## src/rtl/issue_dispatch_unit_pkg.sv

```systemverilog
// Shared definitions for the issue/dispatch stage: opcodes, register names,
// RS tag ranges, select encodings and the issue-port bundle.
package issue_dispatch_unit_pkg;

  localparam int NUM_REGS   = 32;
  localparam int NUM_ADD_RS = 3;
  localparam int NUM_MUL_RS = 2;
  localparam int NUM_RS     = NUM_ADD_RS + NUM_MUL_RS;
  localparam int DATA_W     = 32;
  localparam int TAG_W      = 3;
  localparam int REG_IDX_W  = 5;

  localparam logic [7:0] OP_ADD = 8'h01;
  localparam logic [7:0] OP_MUL = 8'h02;

  localparam logic [7:0] R0  = 8'd0,  R1  = 8'd1,  R2  = 8'd2,  R3  = 8'd3;
  localparam logic [7:0] R4  = 8'd4,  R5  = 8'd5,  R6  = 8'd6,  R7  = 8'd7;
  localparam logic [7:0] R8  = 8'd8,  R9  = 8'd9,  R10 = 8'd10, R11 = 8'd11;
  localparam logic [7:0] R12 = 8'd12, R13 = 8'd13, R14 = 8'd14, R15 = 8'd15;
  localparam logic [7:0] R16 = 8'd16, R17 = 8'd17, R18 = 8'd18, R19 = 8'd19;
  localparam logic [7:0] R20 = 8'd20, R21 = 8'd21, R22 = 8'd22, R23 = 8'd23;
  localparam logic [7:0] R24 = 8'd24, R25 = 8'd25, R26 = 8'd26, R27 = 8'd27;
  localparam logic [7:0] R28 = 8'd28, R29 = 8'd29, R30 = 8'd30, R31 = 8'd31;

  localparam logic [TAG_W-1:0] TAG_READY  = 3'd0;
  localparam logic [TAG_W-1:0] ADD_TAG_LO = 3'd1;
  localparam logic [TAG_W-1:0] ADD_TAG_HI = 3'd3;
  localparam logic [TAG_W-1:0] MUL_TAG_LO = 3'd4;
  localparam logic [TAG_W-1:0] MUL_TAG_HI = 3'd5;

  localparam logic [1:0] SEL_NONE  = 2'b00;
  localparam logic [1:0] SEL_SLOT0 = 2'b01;
  localparam logic [1:0] SEL_BOTH  = 2'b10;

  typedef enum logic [1:0] {
    CLS_NONE = 2'd0,
    CLS_ADD  = 2'd1,
    CLS_MUL  = 2'd2
  } rs_class_e;

  typedef struct packed {
    logic [DATA_W-1:0] v;
    logic [TAG_W-1:0]  q;
  } operand_t;

  typedef struct packed {
    logic              valid;
    logic [TAG_W-1:0]  tag;
    logic [7:0]        op;
    logic [DATA_W-1:0] vj;
    logic [DATA_W-1:0] vk;
    logic [TAG_W-1:0]  qj;
    logic [TAG_W-1:0]  qk;
  } issue_t;

  function automatic rs_class_e op_class(input logic [7:0] op);
    case (op)
      OP_ADD:  return CLS_ADD;
      OP_MUL:  return CLS_MUL;
      default: return CLS_NONE;
    endcase
  endfunction

endpackage

```

## src/rtl/issue_dispatch_unit_rs_allocator.sv

```systemverilog
// Finds the two lowest-index free reservation stations of one class.
// Indices are entry numbers (tag - 1).
module issue_dispatch_unit_rs_allocator
  import issue_dispatch_unit_pkg::*;
(
  input  logic [NUM_RS-1:0] busy,
  input  rs_class_e         rs_class,
  output logic [TAG_W-1:0]  first_idx,
  output logic [TAG_W-1:0]  second_idx,
  output logic              first_found,
  output logic              second_found
);

  logic cand_s;
  logic in_class_s;

  // Priority scan from the lowest entry of the class upward
  always_comb begin
    first_idx    = 3'd0;
    second_idx   = 3'd0;
    first_found  = 1'b0;
    second_found = 1'b0;
    cand_s       = 1'b0;
    in_class_s   = 1'b0;
    for (int i = 0; i < NUM_RS; i++) begin
      in_class_s   = ((rs_class == CLS_ADD) && (i < NUM_ADD_RS)) ||
                     ((rs_class == CLS_MUL) && (i >= NUM_ADD_RS));
      cand_s       = in_class_s && !busy[i];
      second_idx   = (cand_s && first_found && !second_found) ? TAG_W'(i) : second_idx;
      second_found = second_found || (cand_s && first_found);
      first_idx    = (cand_s && !first_found) ? TAG_W'(i) : first_idx;
      first_found  = first_found || cand_s;
    end
  end

endmodule

```

## src/rtl/issue_dispatch_unit.sv

```systemverilog
// Dual-slot in-order issue stage: allocates ADD/MUL reservation stations,
// renames operands through the RAT with CDB bypass, registers issue ports.
module issue_dispatch_unit
  import issue_dispatch_unit_pkg::*;
(
  input  logic                  clk,
  input  logic                  reset,
  input  logic                  inst1_valid,
  input  logic [7:0]            inst1_type,
  input  logic [7:0]            inst1_destination_reg,
  input  logic [7:0]            inst1_source_reg1,
  input  logic [7:0]            inst1_source_reg2,
  input  logic                  inst2_valid,
  input  logic [7:0]            inst2_type,
  input  logic [7:0]            inst2_destination_reg,
  input  logic [7:0]            inst2_source_reg1,
  input  logic [7:0]            inst2_source_reg2,
  output logic [1:0]            select_instruction,
  input  logic [NUM_RS-1:0]     rs_release,
  input  logic                  cdb_valid,
  input  logic [TAG_W-1:0]      cdb_tag,
  input  logic [DATA_W-1:0]     cdb_value,
  output logic                  issue0_valid,
  output logic [TAG_W-1:0]      issue0_tag,
  output logic [7:0]            issue0_op,
  output logic [DATA_W-1:0]     issue0_vj,
  output logic [DATA_W-1:0]     issue0_vk,
  output logic [TAG_W-1:0]      issue0_qj,
  output logic [TAG_W-1:0]      issue0_qk,
  output logic                  issue1_valid,
  output logic [TAG_W-1:0]      issue1_tag,
  output logic [7:0]            issue1_op,
  output logic [DATA_W-1:0]     issue1_vj,
  output logic [DATA_W-1:0]     issue1_vk,
  output logic [TAG_W-1:0]      issue1_qj,
  output logic [TAG_W-1:0]      issue1_qk
);

  logic [NUM_RS-1:0] busy_q, busy_d, alloc_vec;
  logic [TAG_W-1:0]  rat_q [NUM_REGS];
  logic [TAG_W-1:0]  rat_d [NUM_REGS];
  logic [DATA_W-1:0] regfile_q [NUM_REGS];
  logic [DATA_W-1:0] regfile_d [NUM_REGS];
  issue_t            issue0_q, issue0_d, issue1_q, issue1_d;

  rs_class_e         cls0, cls1;
  logic [TAG_W-1:0]  a0_first, a0_second, a1_first, a1_second;
  logic              a0_ff, a0_sf, a1_ff, a1_sf;
  logic              same_cls, ok1, take0, take1, alloc0, alloc1, cdb_hit;
  logic [TAG_W-1:0]  idx1, tag0, tag1;
  logic [REG_IDX_W-1:0] d0, d1;
  operand_t          op0j, op0k, op1j, op1k;
  logic              unused_bits;

  function automatic operand_t read_operand(
    input logic [TAG_W-1:0]  rat_tag,
    input logic [DATA_W-1:0] reg_val,
    input logic              cdb_v,
    input logic [TAG_W-1:0]  cdb_t,
    input logic [DATA_W-1:0] cdb_d
  );
    operand_t r;
    if (rat_tag == TAG_READY) begin
      r.v = reg_val;
      r.q = TAG_READY;
    end else if (cdb_v && (cdb_t == rat_tag)) begin
      r.v = cdb_d;
      r.q = TAG_READY;
    end else begin
      r.v = {DATA_W{1'b0}};
      r.q = rat_tag;
    end
    return r;
  endfunction

  assign cls0 = op_class(inst1_type);
  assign cls1 = op_class(inst2_type);
  assign d0   = inst1_destination_reg[REG_IDX_W-1:0];
  assign d1   = inst2_destination_reg[REG_IDX_W-1:0];

  issue_dispatch_unit_rs_allocator u_alloc0 (
    .busy(busy_q), .rs_class(cls0),
    .first_idx(a0_first), .second_idx(a0_second),
    .first_found(a0_ff), .second_found(a0_sf)
  );

  issue_dispatch_unit_rs_allocator u_alloc1 (
    .busy(busy_q), .rs_class(cls1),
    .first_idx(a1_first), .second_idx(a1_second),
    .first_found(a1_ff), .second_found(a1_sf)
  );

  // Slot acceptance, operand renaming and next issue-port contents
  always_comb begin
    same_cls = (cls1 == cls0);
    ok1      = same_cls ? a1_sf : a1_ff;
    idx1     = same_cls ? a1_second : a1_first;
    take0    = inst1_valid && ((cls0 == CLS_NONE) || a0_ff);
    alloc0   = take0 && (cls0 != CLS_NONE);
    take1    = take0 && inst2_valid && ((cls1 == CLS_NONE) || ok1);
    alloc1   = take1 && (cls1 != CLS_NONE);
    tag0     = a0_first + 3'd1;
    tag1     = idx1 + 3'd1;

    op0j = read_operand(rat_q[inst1_source_reg1[4:0]], regfile_q[inst1_source_reg1[4:0]],
                        cdb_valid, cdb_tag, cdb_value);
    op0k = read_operand(rat_q[inst1_source_reg2[4:0]], regfile_q[inst1_source_reg2[4:0]],
                        cdb_valid, cdb_tag, cdb_value);
    op1j = read_operand(rat_q[inst2_source_reg1[4:0]], regfile_q[inst2_source_reg1[4:0]],
                        cdb_valid, cdb_tag, cdb_value);
    op1k = read_operand(rat_q[inst2_source_reg2[4:0]], regfile_q[inst2_source_reg2[4:0]],
                        cdb_valid, cdb_tag, cdb_value);
    // Slot 1 depends on slot 0's fresh result, which no RAT/CDB path knows yet
    op1j = (alloc0 && (inst2_source_reg1[4:0] == d0)) ? {{DATA_W{1'b0}}, tag0} : op1j;
    op1k = (alloc0 && (inst2_source_reg2[4:0] == d0)) ? {{DATA_W{1'b0}}, tag0} : op1k;

    if (reset) begin
      select_instruction = SEL_NONE;
    end else if (take1) begin
      select_instruction = SEL_BOTH;
    end else if (take0) begin
      select_instruction = SEL_SLOT0;
    end else begin
      select_instruction = SEL_NONE;
    end

    issue0_d = {alloc0, tag0, inst1_type, op0j.v, op0k.v, op0j.q, op0k.q};
    issue1_d = {alloc1, tag1, inst2_type, op1j.v, op1k.v, op1j.q, op1k.q};
  end

  // Next busy vector, CDB writeback and RAT rename (slot 1 written last)
  always_comb begin
    alloc_vec = (NUM_RS'(alloc0) << a0_first) | (NUM_RS'(alloc1) << idx1);
    busy_d    = (busy_q & ~rs_release) | alloc_vec;
    cdb_hit   = 1'b0;
    for (int r = 0; r < NUM_REGS; r++) begin
      cdb_hit      = cdb_valid && (cdb_tag != TAG_READY) && (rat_q[r] == cdb_tag);
      rat_d[r]     = cdb_hit ? TAG_READY : rat_q[r];
      regfile_d[r] = cdb_hit ? cdb_value : regfile_q[r];
    end
    rat_d[d0] = alloc0 ? tag0 : rat_d[d0];
    rat_d[d1] = alloc1 ? tag1 : rat_d[d1];
  end

  // State and issue-port registers with synchronous reset
  always_ff @(posedge clk) begin
    if (reset) begin
      busy_q   <= {NUM_RS{1'b0}};
      issue0_q <= '0;
      issue1_q <= '0;
      for (int r = 0; r < NUM_REGS; r++) begin
        rat_q[r]     <= TAG_READY;
        regfile_q[r] <= DATA_W'(r);
      end
    end else begin
      busy_q    <= busy_d;
      issue0_q  <= issue0_d;
      issue1_q  <= issue1_d;
      rat_q     <= rat_d;
      regfile_q <= regfile_d;
    end
  end

  assign issue0_valid = issue0_q.valid;
  assign issue0_tag   = issue0_q.tag;
  assign issue0_op    = issue0_q.op;
  assign issue0_vj    = issue0_q.vj;
  assign issue0_vk    = issue0_q.vk;
  assign issue0_qj    = issue0_q.qj;
  assign issue0_qk    = issue0_q.qk;
  assign issue1_valid = issue1_q.valid;
  assign issue1_tag   = issue1_q.tag;
  assign issue1_op    = issue1_q.op;
  assign issue1_vj    = issue1_q.vj;
  assign issue1_vk    = issue1_q.vk;
  assign issue1_qj    = issue1_q.qj;
  assign issue1_qk    = issue1_q.qk;

  assign unused_bits = ^{inst1_destination_reg[7:5], inst1_source_reg1[7:5], inst1_source_reg2[7:5],
                         inst2_destination_reg[7:5], inst2_source_reg1[7:5], inst2_source_reg2[7:5],
                         a0_second, a0_sf};

endmodule

```

## config.mk

```make
export PLATFORM = ihp-sg13g2
export DESIGN_NAME = issue_dispatch_unit
export DESIGN_NICKNAME = d
export VERILOG_FILES = /design/src/rtl/issue_dispatch_unit_pkg.sv /design/src/rtl/issue_dispatch_unit_rs_allocator.sv /design/src/rtl/issue_dispatch_unit.sv
export SDC_FILE = /design/constraint.sdc
export NUM_CORES = 2
export LEC_CHECK = 0
export BUFFER_PORTS_ARGS = -buffer_cell sg13g2_buf_4
export CAP_MARGIN = 15
export CORE_UTILIZATION = 45
export CTS_CLUSTER_DIAMETER = 150
export DETAILED_ROUTE_END_ITERATION = 10
export PLACE_DENSITY = 0.58
export RECOVER_POWER = 25
export SLEW_MARGIN = 20
export SYNTH_ARGS = -nofsm -noshare
export SYNTH_HDL_FRONTEND = slang
export SYNTH_HIERARCHICAL = 1
export SYNTH_SLANG_ARGS = --single-unit
```

## constraint.sdc

```tcl
create_clock -name clk -period 5.22 [get_ports clk]
set_input_delay 0.522 -clock clk [delete_from_list [all_inputs] [get_ports clk]]
set_output_delay 0.522 -clock clk [all_outputs]
set_load 0.01 [all_outputs]
```

## ihp-sg13g2_excerpts/config.mk

```make
# Some lines of ihp-sg13g2/config.mk
# The design's config.mk overrides what is set with ?=.
export DONT_USE_CELLS += \
sg13g2_lgcp_1 \
sg13g2_sighold \
sg13g2_slgcp_1 \
sg13g2_dfrbp_2
export IO_PLACER_V ?= Metal2
export IO_PLACER_H ?= Metal3
export CORE_MARGIN ?= 17.5
export PLACE_DENSITY ?= 0.65
export MIN_ROUTING_LAYER    ?= Metal2
export MAX_ROUTING_LAYER    ?= Metal5
```

## ihp-sg13g2_excerpts/tech.lef

```lef
# Some lines of ihp-sg13g2/lef/sg13g2_tech.lef
LAYER Metal1
  TYPE ROUTING ;
  DIRECTION HORIZONTAL ;
  PITCH 0.42 ;
  WIDTH 0.16 ;
END Metal1
LAYER Metal2
  TYPE ROUTING ;
  DIRECTION VERTICAL ;
  PITCH 0.48 ;
  WIDTH 0.20 ;
END Metal2
LAYER Metal3
  TYPE ROUTING ;
  DIRECTION HORIZONTAL ;
  PITCH 0.42 ;
  WIDTH 0.20 ;
END Metal3
LAYER Metal4
  TYPE ROUTING ;
  DIRECTION VERTICAL ;
  PITCH 0.48 ;
  WIDTH 0.20 ;
END Metal4
LAYER Metal5
  TYPE ROUTING ;
  DIRECTION HORIZONTAL ;
  PITCH 0.42 ;
  WIDTH 0.20 ;
END Metal5
# Some lines of ihp-sg13g2/lef/sg13g2_stdcell.lef
SITE CoreSite
  CLASS CORE ;
  SIZE 0.48 BY 3.78 ;
END CoreSite
```

## ihp-sg13g2_excerpts/setRC.tcl

```tcl
# Some lines of ihp-sg13g2/setRC.tcl
# Resistance in kohm and capacitance in pF, per um of wire. Final timing uses extracted values instead.
set_layer_rc -layer Metal2 -resistance 2.53519E-03 -capacitance 1.69121E-04
set_layer_rc -layer Metal3 -resistance 1.54329E-03 -capacitance 1.82832E-04
set_layer_rc -layer Metal4 -resistance 6.31424E-04 -capacitance 1.66454E-04
set_layer_rc -layer Metal5 -resistance 6.84051E-04 -capacitance 8.57431E-05
set_wire_rc -signal -resistance 2.07259E-03 -capacitance 1.73072E-04
set_wire_rc -clock -resistance 2.48603E-03 -capacitance 1.44812E-04
```

## ihp-sg13g2_excerpts/cells.lib

```liberty
/* Excerpt of the cell library that the flow read, with its values unchanged. It holds, for a
   selection of cell families, the type with the most instances after synthesis. It also covers part
   of the worst setup path after synthesis. Delay tables are given for some arcs of that path, cut
   to the rows and columns near its slews and loads. Further tables are examples, with their first
   few index points only. Other cells, attributes and tables are omitted. */
/* ihp-sg13g2/lib/sg13g2_stdcell_typ_1p20V_25C.lib */
library (sg13g2_stdcell_typ_1p20V_25C) {
  delay_model : table_lookup;
  capacitive_load_unit (1,pf);
  leakage_power_unit : "1pW";
  time_unit : "1ns";
  voltage_unit : "1V";
  nom_temperature : 25;
  nom_voltage : 1.2;
  operating_conditions (sg13g2_stdcell_typ_1p20V_25C) {
    process : 1;
    temperature : 25;
    voltage : 1.2;
  }
  power_lut_template (POWER_7x7ds1) {
    variable_1 : input_transition_time;
    variable_2 : total_output_net_capacitance;
  }
  lu_table_template (TIMING_DELAY_7x7ds1) {
    variable_1 : input_net_transition;
    variable_2 : total_output_net_capacitance;
  }
  power_lut_template (passive_POWER_7x1ds1) {
    variable_1 : input_transition_time;
  }
  cell (sg13g2_a21oi_1) {
    area : 9.072;
    cell_leakage_power : 114.477;
    pin (Y) {
      direction : "output";
      function : "!((A1*A2)+B1)";
    }
    pin (A1) {
      direction : "input";
      capacitance : 0.00301392;
    }
    pin (A2) {
      direction : "input";
      capacitance : 0.00304949;
    }
    pin (B1) {
      direction : "input";
      capacitance : 0.00287829;
    }
  }
  cell (sg13g2_buf_1) {
    area : 7.2576;
    cell_leakage_power : 110.317;
    pin (X) {
      direction : "output";
      function : "A";
    }
    pin (A) {
      direction : "input";
      capacitance : 0.00226339;
    }
  }
  cell (sg13g2_buf_2) {
    area : 9.072;
    pin (X) {
      direction : "output";
      function : "A";
      timing () {
        related_pin : "A";
        timing_sense : positive_unate;
        timing_type : combinational;
        cell_fall (TIMING_DELAY_7x7ds1) {
          index_1 ("0.0186, 0.0966");
          index_2 ("0.001, 0.0468");
          values ( \
            "0.0610477, 0.122568", \
            "0.0973287, 0.160149" \
          );
        }
      }
    }
    pin (A) {
      direction : "input";
      capacitance : 0.00261926;
    }
  }
  cell (sg13g2_dfrbpq_1) {
    area : 48.9888;
    cell_leakage_power : 510.516;
    pin (Q) {
      direction : "output";
      function : "IQ";
    }
    pin (CLK) {
      direction : "input";
      capacitance : 0.00276968;
      internal_power () {
        rise_power (passive_POWER_7x1ds1) {
          index_1 ("0.0186, 0.0966");
          values ( \
            "0.0110468, 0.0106605" \
          );
        }
      }
    }
    pin (D) {
      direction : "input";
      capacitance : 0.00141962;
    }
    pin (RESET_B) {
      direction : "input";
      capacitance : 0.00508666;
    }
    ff (IQ,IQN) {
      clear : "RESET_B'";
      clocked_on : "CLK";
      next_state : "D";
    }
  }
  cell (sg13g2_inv_1) {
    area : 5.4432;
    pin (Y) {
      direction : "output";
      function : "!(A)";
      timing () {
        related_pin : "A";
        timing_sense : negative_unate;
        timing_type : combinational;
        cell_rise (TIMING_DELAY_7x7ds1) {
          index_1 ("0.0186, 0.0966, 0.174");
          index_2 ("0.001, 0.0234");
          values ( \
            "0.0205647, 0.0848969", \
            "0.0398334, 0.127379", \
            "0.0494593, 0.16103" \
          );
        }
      }
    }
    pin (A) {
      direction : "input";
      capacitance : 0.00286745;
    }
  }
  cell (sg13g2_mux4_1) {
    area : 38.1024;
    cell_leakage_power : 464.975;
    pin (X) {
      direction : "output";
      function : "(A0*(!S0*!S1))+(A1*(S0*!S1))+(A2*(!S0*S1))+(A3*(S0*S1))";
      internal_power () {
        related_pin : "S1";
        rise_power (POWER_7x7ds1) {
          index_1 ("0.0186, 0.0966");
          index_2 ("0.001, 0.0234, 0.039");
          values ( \
            "0.00743647, 0.00773567, 0.00778137", \
            "0.00772987, 0.00809227, 0.00811607" \
          );
        }
      }
    }
    pin (A0) {
      direction : "input";
      capacitance : 0.0027824;
    }
    pin (A1) {
      direction : "input";
      capacitance : 0.00275974;
    }
    pin (A2) {
      direction : "input";
      capacitance : 0.00278105;
    }
    pin (A3) {
      direction : "input";
      capacitance : 0.00284281;
    }
    pin (S0) {
      direction : "input";
      capacitance : 0.00824878;
    }
    pin (S1) {
      direction : "input";
      capacitance : 0.00501805;
    }
  }
  cell (sg13g2_nand2_1) {
    area : 7.2576;
    cell_leakage_power : 81.2456;
    pin (Y) {
      direction : "output";
      function : "!(A*B)";
    }
    pin (A) {
      direction : "input";
      capacitance : 0.00288593;
    }
    pin (B) {
      direction : "input";
      capacitance : 0.00297812;
    }
  }
  cell (sg13g2_o21ai_1) {
    area : 9.072;
    pin (Y) {
      direction : "output";
      function : "!((A1+A2)*B1)";
      timing () {
        related_pin : "A1";
        timing_sense : negative_unate;
        timing_type : combinational;
        cell_rise (TIMING_DELAY_7x7ds1) {
          index_1 ("0.0186, 0.0966, 0.174");
          index_2 ("0.001, 0.0234");
          values ( \
            "0.0668415, 0.223627", \
            "0.0953483, 0.256032", \
            "0.113884, 0.283765" \
          );
        }
      }
    }
    pin (A1) {
      direction : "input";
      capacitance : 0.00337155;
    }
    pin (A2) {
      direction : "input";
      capacitance : 0.0033406;
    }
    pin (B1) {
      direction : "input";
      capacitance : 0.00320963;
    }
  }
  cell (sg13g2_or3_1) {
    area : 12.7008;
    pin (X) {
      direction : "output";
      function : "(A+B+C)";
      timing () {
        related_pin : "C";
        timing_sense : positive_unate;
        timing_type : combinational;
        cell_fall (TIMING_DELAY_7x7ds1) {
          index_1 ("0.0186, 0.0966");
          index_2 ("0.001, 0.0234, 0.039");
          values ( \
            "0.11264, 0.18736, 0.225768", \
            "0.141305, 0.216676, 0.254781" \
          );
        }
      }
    }
    pin (A) {
      direction : "input";
      capacitance : 0.00259423;
    }
    pin (B) {
      direction : "input";
      capacitance : 0.00252763;
    }
    pin (C) {
      direction : "input";
      capacitance : 0.00240308;
    }
  }
}
```

Use of the excerpt's cells after synthesis
Instances and area: nand2_1 (number 2309, total area 16757.8 µm²); buf_1 (number 1879, total area 13637.0 µm²); mux4_1 (number 1398, total area 53267.2 µm²); dfrbpq_1 (number 1289, total area 63146.6 µm²); a21oi_1 (number 1230, total area 11158.6 µm²); buf_2 (number 242, total area 2195.4 µm²); o21ai_1 (number 108, total area 979.8 µm²); inv_1 (number 39, total area 212.3 µm²); or3_1 (number 16, total area 203.2 µm²); types not in the excerpt (31) (number 1405, total area 17877.4 µm²); all cells (number 9915, total area 179435.2 µm²).

Slew, load and delay along the worst setup path after synthesis
No wires, ideal clock.

Path kind: input to register. Input arrival: 0.5220 ns.

Arcs: or4_1 (arc A to X, edge in and out fall to fall, slew at the input 0.0000 ns, fanout 2, load capacitance 0.0080 pF, cell delay 0.2071 ns, arrival at the output 0.7291 ns); or3_1 (arc C to X, edge in and out fall to fall, slew at the input 0.0579 ns, fanout 1, load capacitance 0.0026 pF, cell delay 0.1324 ns, arrival at the output 0.8614 ns); buf_2 (arc A to X, edge in and out fall to fall, slew at the input 0.0333 ns, fanout 4, load capacitance 0.0172 pF, cell delay 0.0897 ns, arrival at the output 0.9511 ns); nor2b_1 (arc A to Y, edge in and out fall to rise, slew at the input 0.0395 ns, fanout 2, load capacitance 0.0079 pF, cell delay 0.0836 ns, arrival at the output 1.0347 ns); nand2b_2 (arc A_N to Y, edge in and out rise to rise, slew at the input 0.0867 ns, fanout 6, load capacitance 0.0207 pF, cell delay 0.1319 ns, arrival at the output 1.1666 ns); a21oi_1 (arc B1 to Y, edge in and out rise to fall, slew at the input 0.0607 ns, fanout 1, load capacitance 0.0022 pF, cell delay 0.0376 ns, arrival at the output 1.2043 ns); or2_1 (arc B to X, edge in and out fall to fall, slew at the input 0.0510 ns, fanout 2, load capacitance 0.0057 pF, cell delay 0.1128 ns, arrival at the output 1.3171 ns); inv_1 (arc A to Y, edge in and out fall to rise, slew at the input 0.0362 ns, fanout 2, load capacitance 0.0087 pF, cell delay 0.0488 ns, arrival at the output 1.3658 ns); nor4_2 (arc A to Y, edge in and out rise to fall, slew at the input 0.0461 ns, fanout 1, load capacitance 0.0036 pF, cell delay 0.0429 ns, arrival at the output 1.4088 ns); buf_4 (arc A to X, edge in and out fall to fall, slew at the input 0.0360 ns, fanout 9, load capacitance 0.0286 pF, cell delay 0.0900 ns, arrival at the output 1.4988 ns); nor4_2 (arc A to Y, edge in and out fall to rise, slew at the input 0.0370 ns, fanout 1, load capacitance 0.0031 pF, cell delay 0.1299 ns, arrival at the output 1.6287 ns); nand4_1 (arc D to Y, edge in and out rise to fall, slew at the input 0.0925 ns, fanout 1, load capacitance 0.0058 pF, cell delay 0.1464 ns, arrival at the output 1.7751 ns); nor3_2 (arc A to Y, edge in and out fall to rise, slew at the input 0.1098 ns, fanout 1, load capacitance 0.0087 pF, cell delay 0.1325 ns, arrival at the output 1.9076 ns); buf_8 (arc A to X, edge in and out rise to rise, slew at the input 0.1021 ns, fanout 8, load capacitance 0.0276 pF, cell delay 0.1060 ns, arrival at the output 2.0136 ns); a21oi_2 (arc A1 to Y, edge in and out rise to fall, slew at the input 0.0309 ns, fanout 1, load capacitance 0.0036 pF, cell delay 0.0460 ns, arrival at the output 2.0596 ns); buf_4 (arc A to X, edge in and out fall to fall, slew at the input 0.0343 ns, fanout 4, load capacitance 0.0112 pF, cell delay 0.0771 ns, arrival at the output 2.1367 ns); a22oi_1 (arc A2 to Y, edge in and out fall to rise, slew at the input 0.0244 ns, fanout 1, load capacitance 0.0031 pF, cell delay 0.0760 ns, arrival at the output 2.2127 ns); nand3_1 (arc B to Y, edge in and out rise to fall, slew at the input 0.0688 ns, fanout 1, load capacitance 0.0033 pF, cell delay 0.0843 ns, arrival at the output 2.2970 ns); o21ai_1 (arc A1 to Y, edge in and out fall to rise, slew at the input 0.0650 ns, fanout 1, load capacitance 0.0087 pF, cell delay 0.1385 ns, arrival at the output 2.4356 ns); buf_8 (arc A to X, edge in and out rise to rise, slew at the input 0.1242 ns, fanout 5, load capacitance 0.0589 pF, cell delay 0.1257 ns, arrival at the output 2.5613 ns); buf_16 (arc A to X, edge in and out rise to rise, slew at the input 0.0464 ns, fanout 10, load capacitance 0.0352 pF, cell delay 0.0762 ns, arrival at the output 2.6375 ns); o21ai_1 (arc A1 to Y, edge in and out rise to fall, slew at the input 0.0240 ns, fanout 1, load capacitance 0.0014 pF, cell delay 0.0500 ns, arrival at the output 2.6875 ns).

Arrival: 2.6875 ns. Data required time: 5.0987 ns. Setup slack: 2.4112 ns.

==> run metrics <==
share of post-route cells with drive strength above 1=3.66%; Final setup viols=0; status=finished, violations left; pin count of the biggest net entering global routing=17; GRT Max-Usage Layer=Metal2; All-Layer GR Usage=15.6%; post-route setup slack=~1.2 ns; nets=10900; unrepaired setup endpoints after global routing=false; proportion of power drawn by the clock network=35.6%; min-delay worst type=in -> reg; Core Footprint=396000 sq um; antenna fix cells=0; MaxCap Viol Count=0; detailed-route via count=~83000; Die Ht=666 um; # clock sinks=around 1300; mean routed wirelength per cell=about 52 um; violated checks=max-fanout violations; measured slew at the worst slew-check pin=1.41 ns; overall power of the completed layout=26400 uW; Seq pwr share=52.2%; area grow syn2layout=7.32%; Reg clk slew, reported paths=0.03 ns; crit path max fanout=8; Fin. Hold Viols=0; Data arrival, critical path=4.39 ns; port bufs=~260; first-pass GRT wire length=roughly 760000 um; Total Negative Setup Slacks=0 ns; number of core rows=between 150 and 200; CTS tree=done; Net Sw Frac=19.4%; Mapped Cells=9909; Via density=slightly below 8; GRT Residual Overflow=0; Post-Syn Area=179000 sq um; tap cells=0; cts hold-fix bufs=0; Final ANT Viol Nets=0; post_cts resized=0; Post-route DRC=0; CTS Buf Count=212; Max clock buf depth=4; clock root buffer master=buf_16; GPL Wtd Cong=around 0.58; Psw=5120 uW; Slew headroom=a little over two fifths; worst-skew pair later-pin latency=0.47 ns; Power per Cell Area=137 nW/um^2; die width=666 um; Metal2 usage=35.3%; Filler cells=approximately 22000; maximum vdd ir drop=between 8 and 9 mV; share of power burned in combinational logic=12.2%; Final Util=approximately half; Required @ worst endpoint=5.55 ns; Metal3 Use GR=25.8%; Power Internal=21300 uW; Detailed Place HPWL=427000 um; die area=444000 sq um; CP Capture Type=flop; initial core utilization=between 40 and 50%; I/O pin total=275; max-fanout violation count=1; Pleak=13.7 uW; f_max=~250 MHz; first-pass detailed-route iteration total=5; Yosys warning total=5; crit share post-route=77.9%; initial antenna violation count=5; number of setup buffers added after CTS=0; fin crit period=4.06 ns; total wire length=559000 um; Final Max Tran Viols=0; H-tree levels=5; DRC marker count from the first detailed-route iteration=7805; dpl ws=1.02 ns; Clock Skew=0.0272 ns; Mean Syn Cell Area=about 18 sq um; grt Metal4 use=2.15%; CP startpoint kind=primary input; vias in the first global route=78600; CP Class=in -> reg
## critical path: stages
cell and delay (ns):
dlygate4sd2_1 0.20, or4_1 0.24, or3_1 0.20, nor2b_1 0.10, nand2b_1 0.13, a21oi_1 0.09, or2_1 0.11, inv_1 0.05
nor4_1 0.58, buf_1 0.36, nand2_1 0.22, inv_2 0.11, a21o_1 0.10, a21oi_1 0.08, nor4_2 0.17, nand3_1 0.14
o21ai_1 0.44, buf_2 0.27, buf_2 0.19, o21ai_1 0.08
## layout by cell type, fill, tap and decap left out, drive strengths merged, types with 47 or more instances in the layout
cell type	instances
nor2b	47
buf	1736
and2	84
mux2	177
nor3	81
mux4	1398
o21ai	108
nor2	131
tiehi	1289
nand3b	146
dfrbpq	1289
dlygate4sd2	58
xor2	95
a21oi	1237
nand4	73
nand3	219
nand2	2323
## power groups by stage
stage	combinational [uW]	clock, uW	sequential, uW
final	3230	9400	13800
after global routing	3360	9730	13800
after CTS	3190	9360	13800
after detailed placement	3180	0	13900
after global placement	3160	0	13900
after floorplan	2520	0	13700
## per-stage QoR
step                instance area (sq um)  std cells  hold slack [ns]
global route                       192000      10700           0.0584
finish                             192000      10700            0.225
global placement                   184000      10500            0.319
detailed placement                 184000      10500            0.328
floorplan                          189000      11200            0.361
CTS                                193000      10700           0.0613
## final cells by class
cell class                      count  area, sq um  area share (%)
Clock inverter                      3         16.3         0.00848
Multi-Input combinational cell   6332        97300            50.6
Tie cell                         1289         9360            4.86
Inverter                           40          220           0.114
Timing Repair Buffer             1577        12600            6.54
Clock buffer                      217         9840            5.11
Sequential cell                  1289        63100            32.8
## state kept, by name (all words and copies together), names as in the netlist, 5 cells and up
signal	count
issue1_vj	32
issue0_vk	32
busy_q	5
issue1_vk	32
rat_q	96
issue0_op	8
regfile_q	1024
issue1_op	8
issue0_vj	32
## path summary, 6_finish.rpt
path / from / endpoint / slack, ns / cells after the start
worst max-delay path: inst1_type[4] / rat_q[34] / 1.16 / 20
worst min-delay path: inst2_type[6] / issue1_op[6] / 0.22 / 2
worst max register to register: rat_q[30] / rat_q[34] / 1.63 / 13
worst min register to register: regfile_q[368] / regfile_q[368] / 0.33 / 2
## metal layers
| layer | part of all wire [%] | wire length, um | vias to the layer above |
|---|---|---|---|
| Metal1 | - | - | 37400 |
| Metal2 | 45 | 254000 | 40500 |
| Metal3 | 46 | 255000 | 4535 |
| Metal4 | 8.5 | 47200 | 186 |
| Metal5 | 0.43 | 2390 | - |
(Power assumes the default switching activity.)
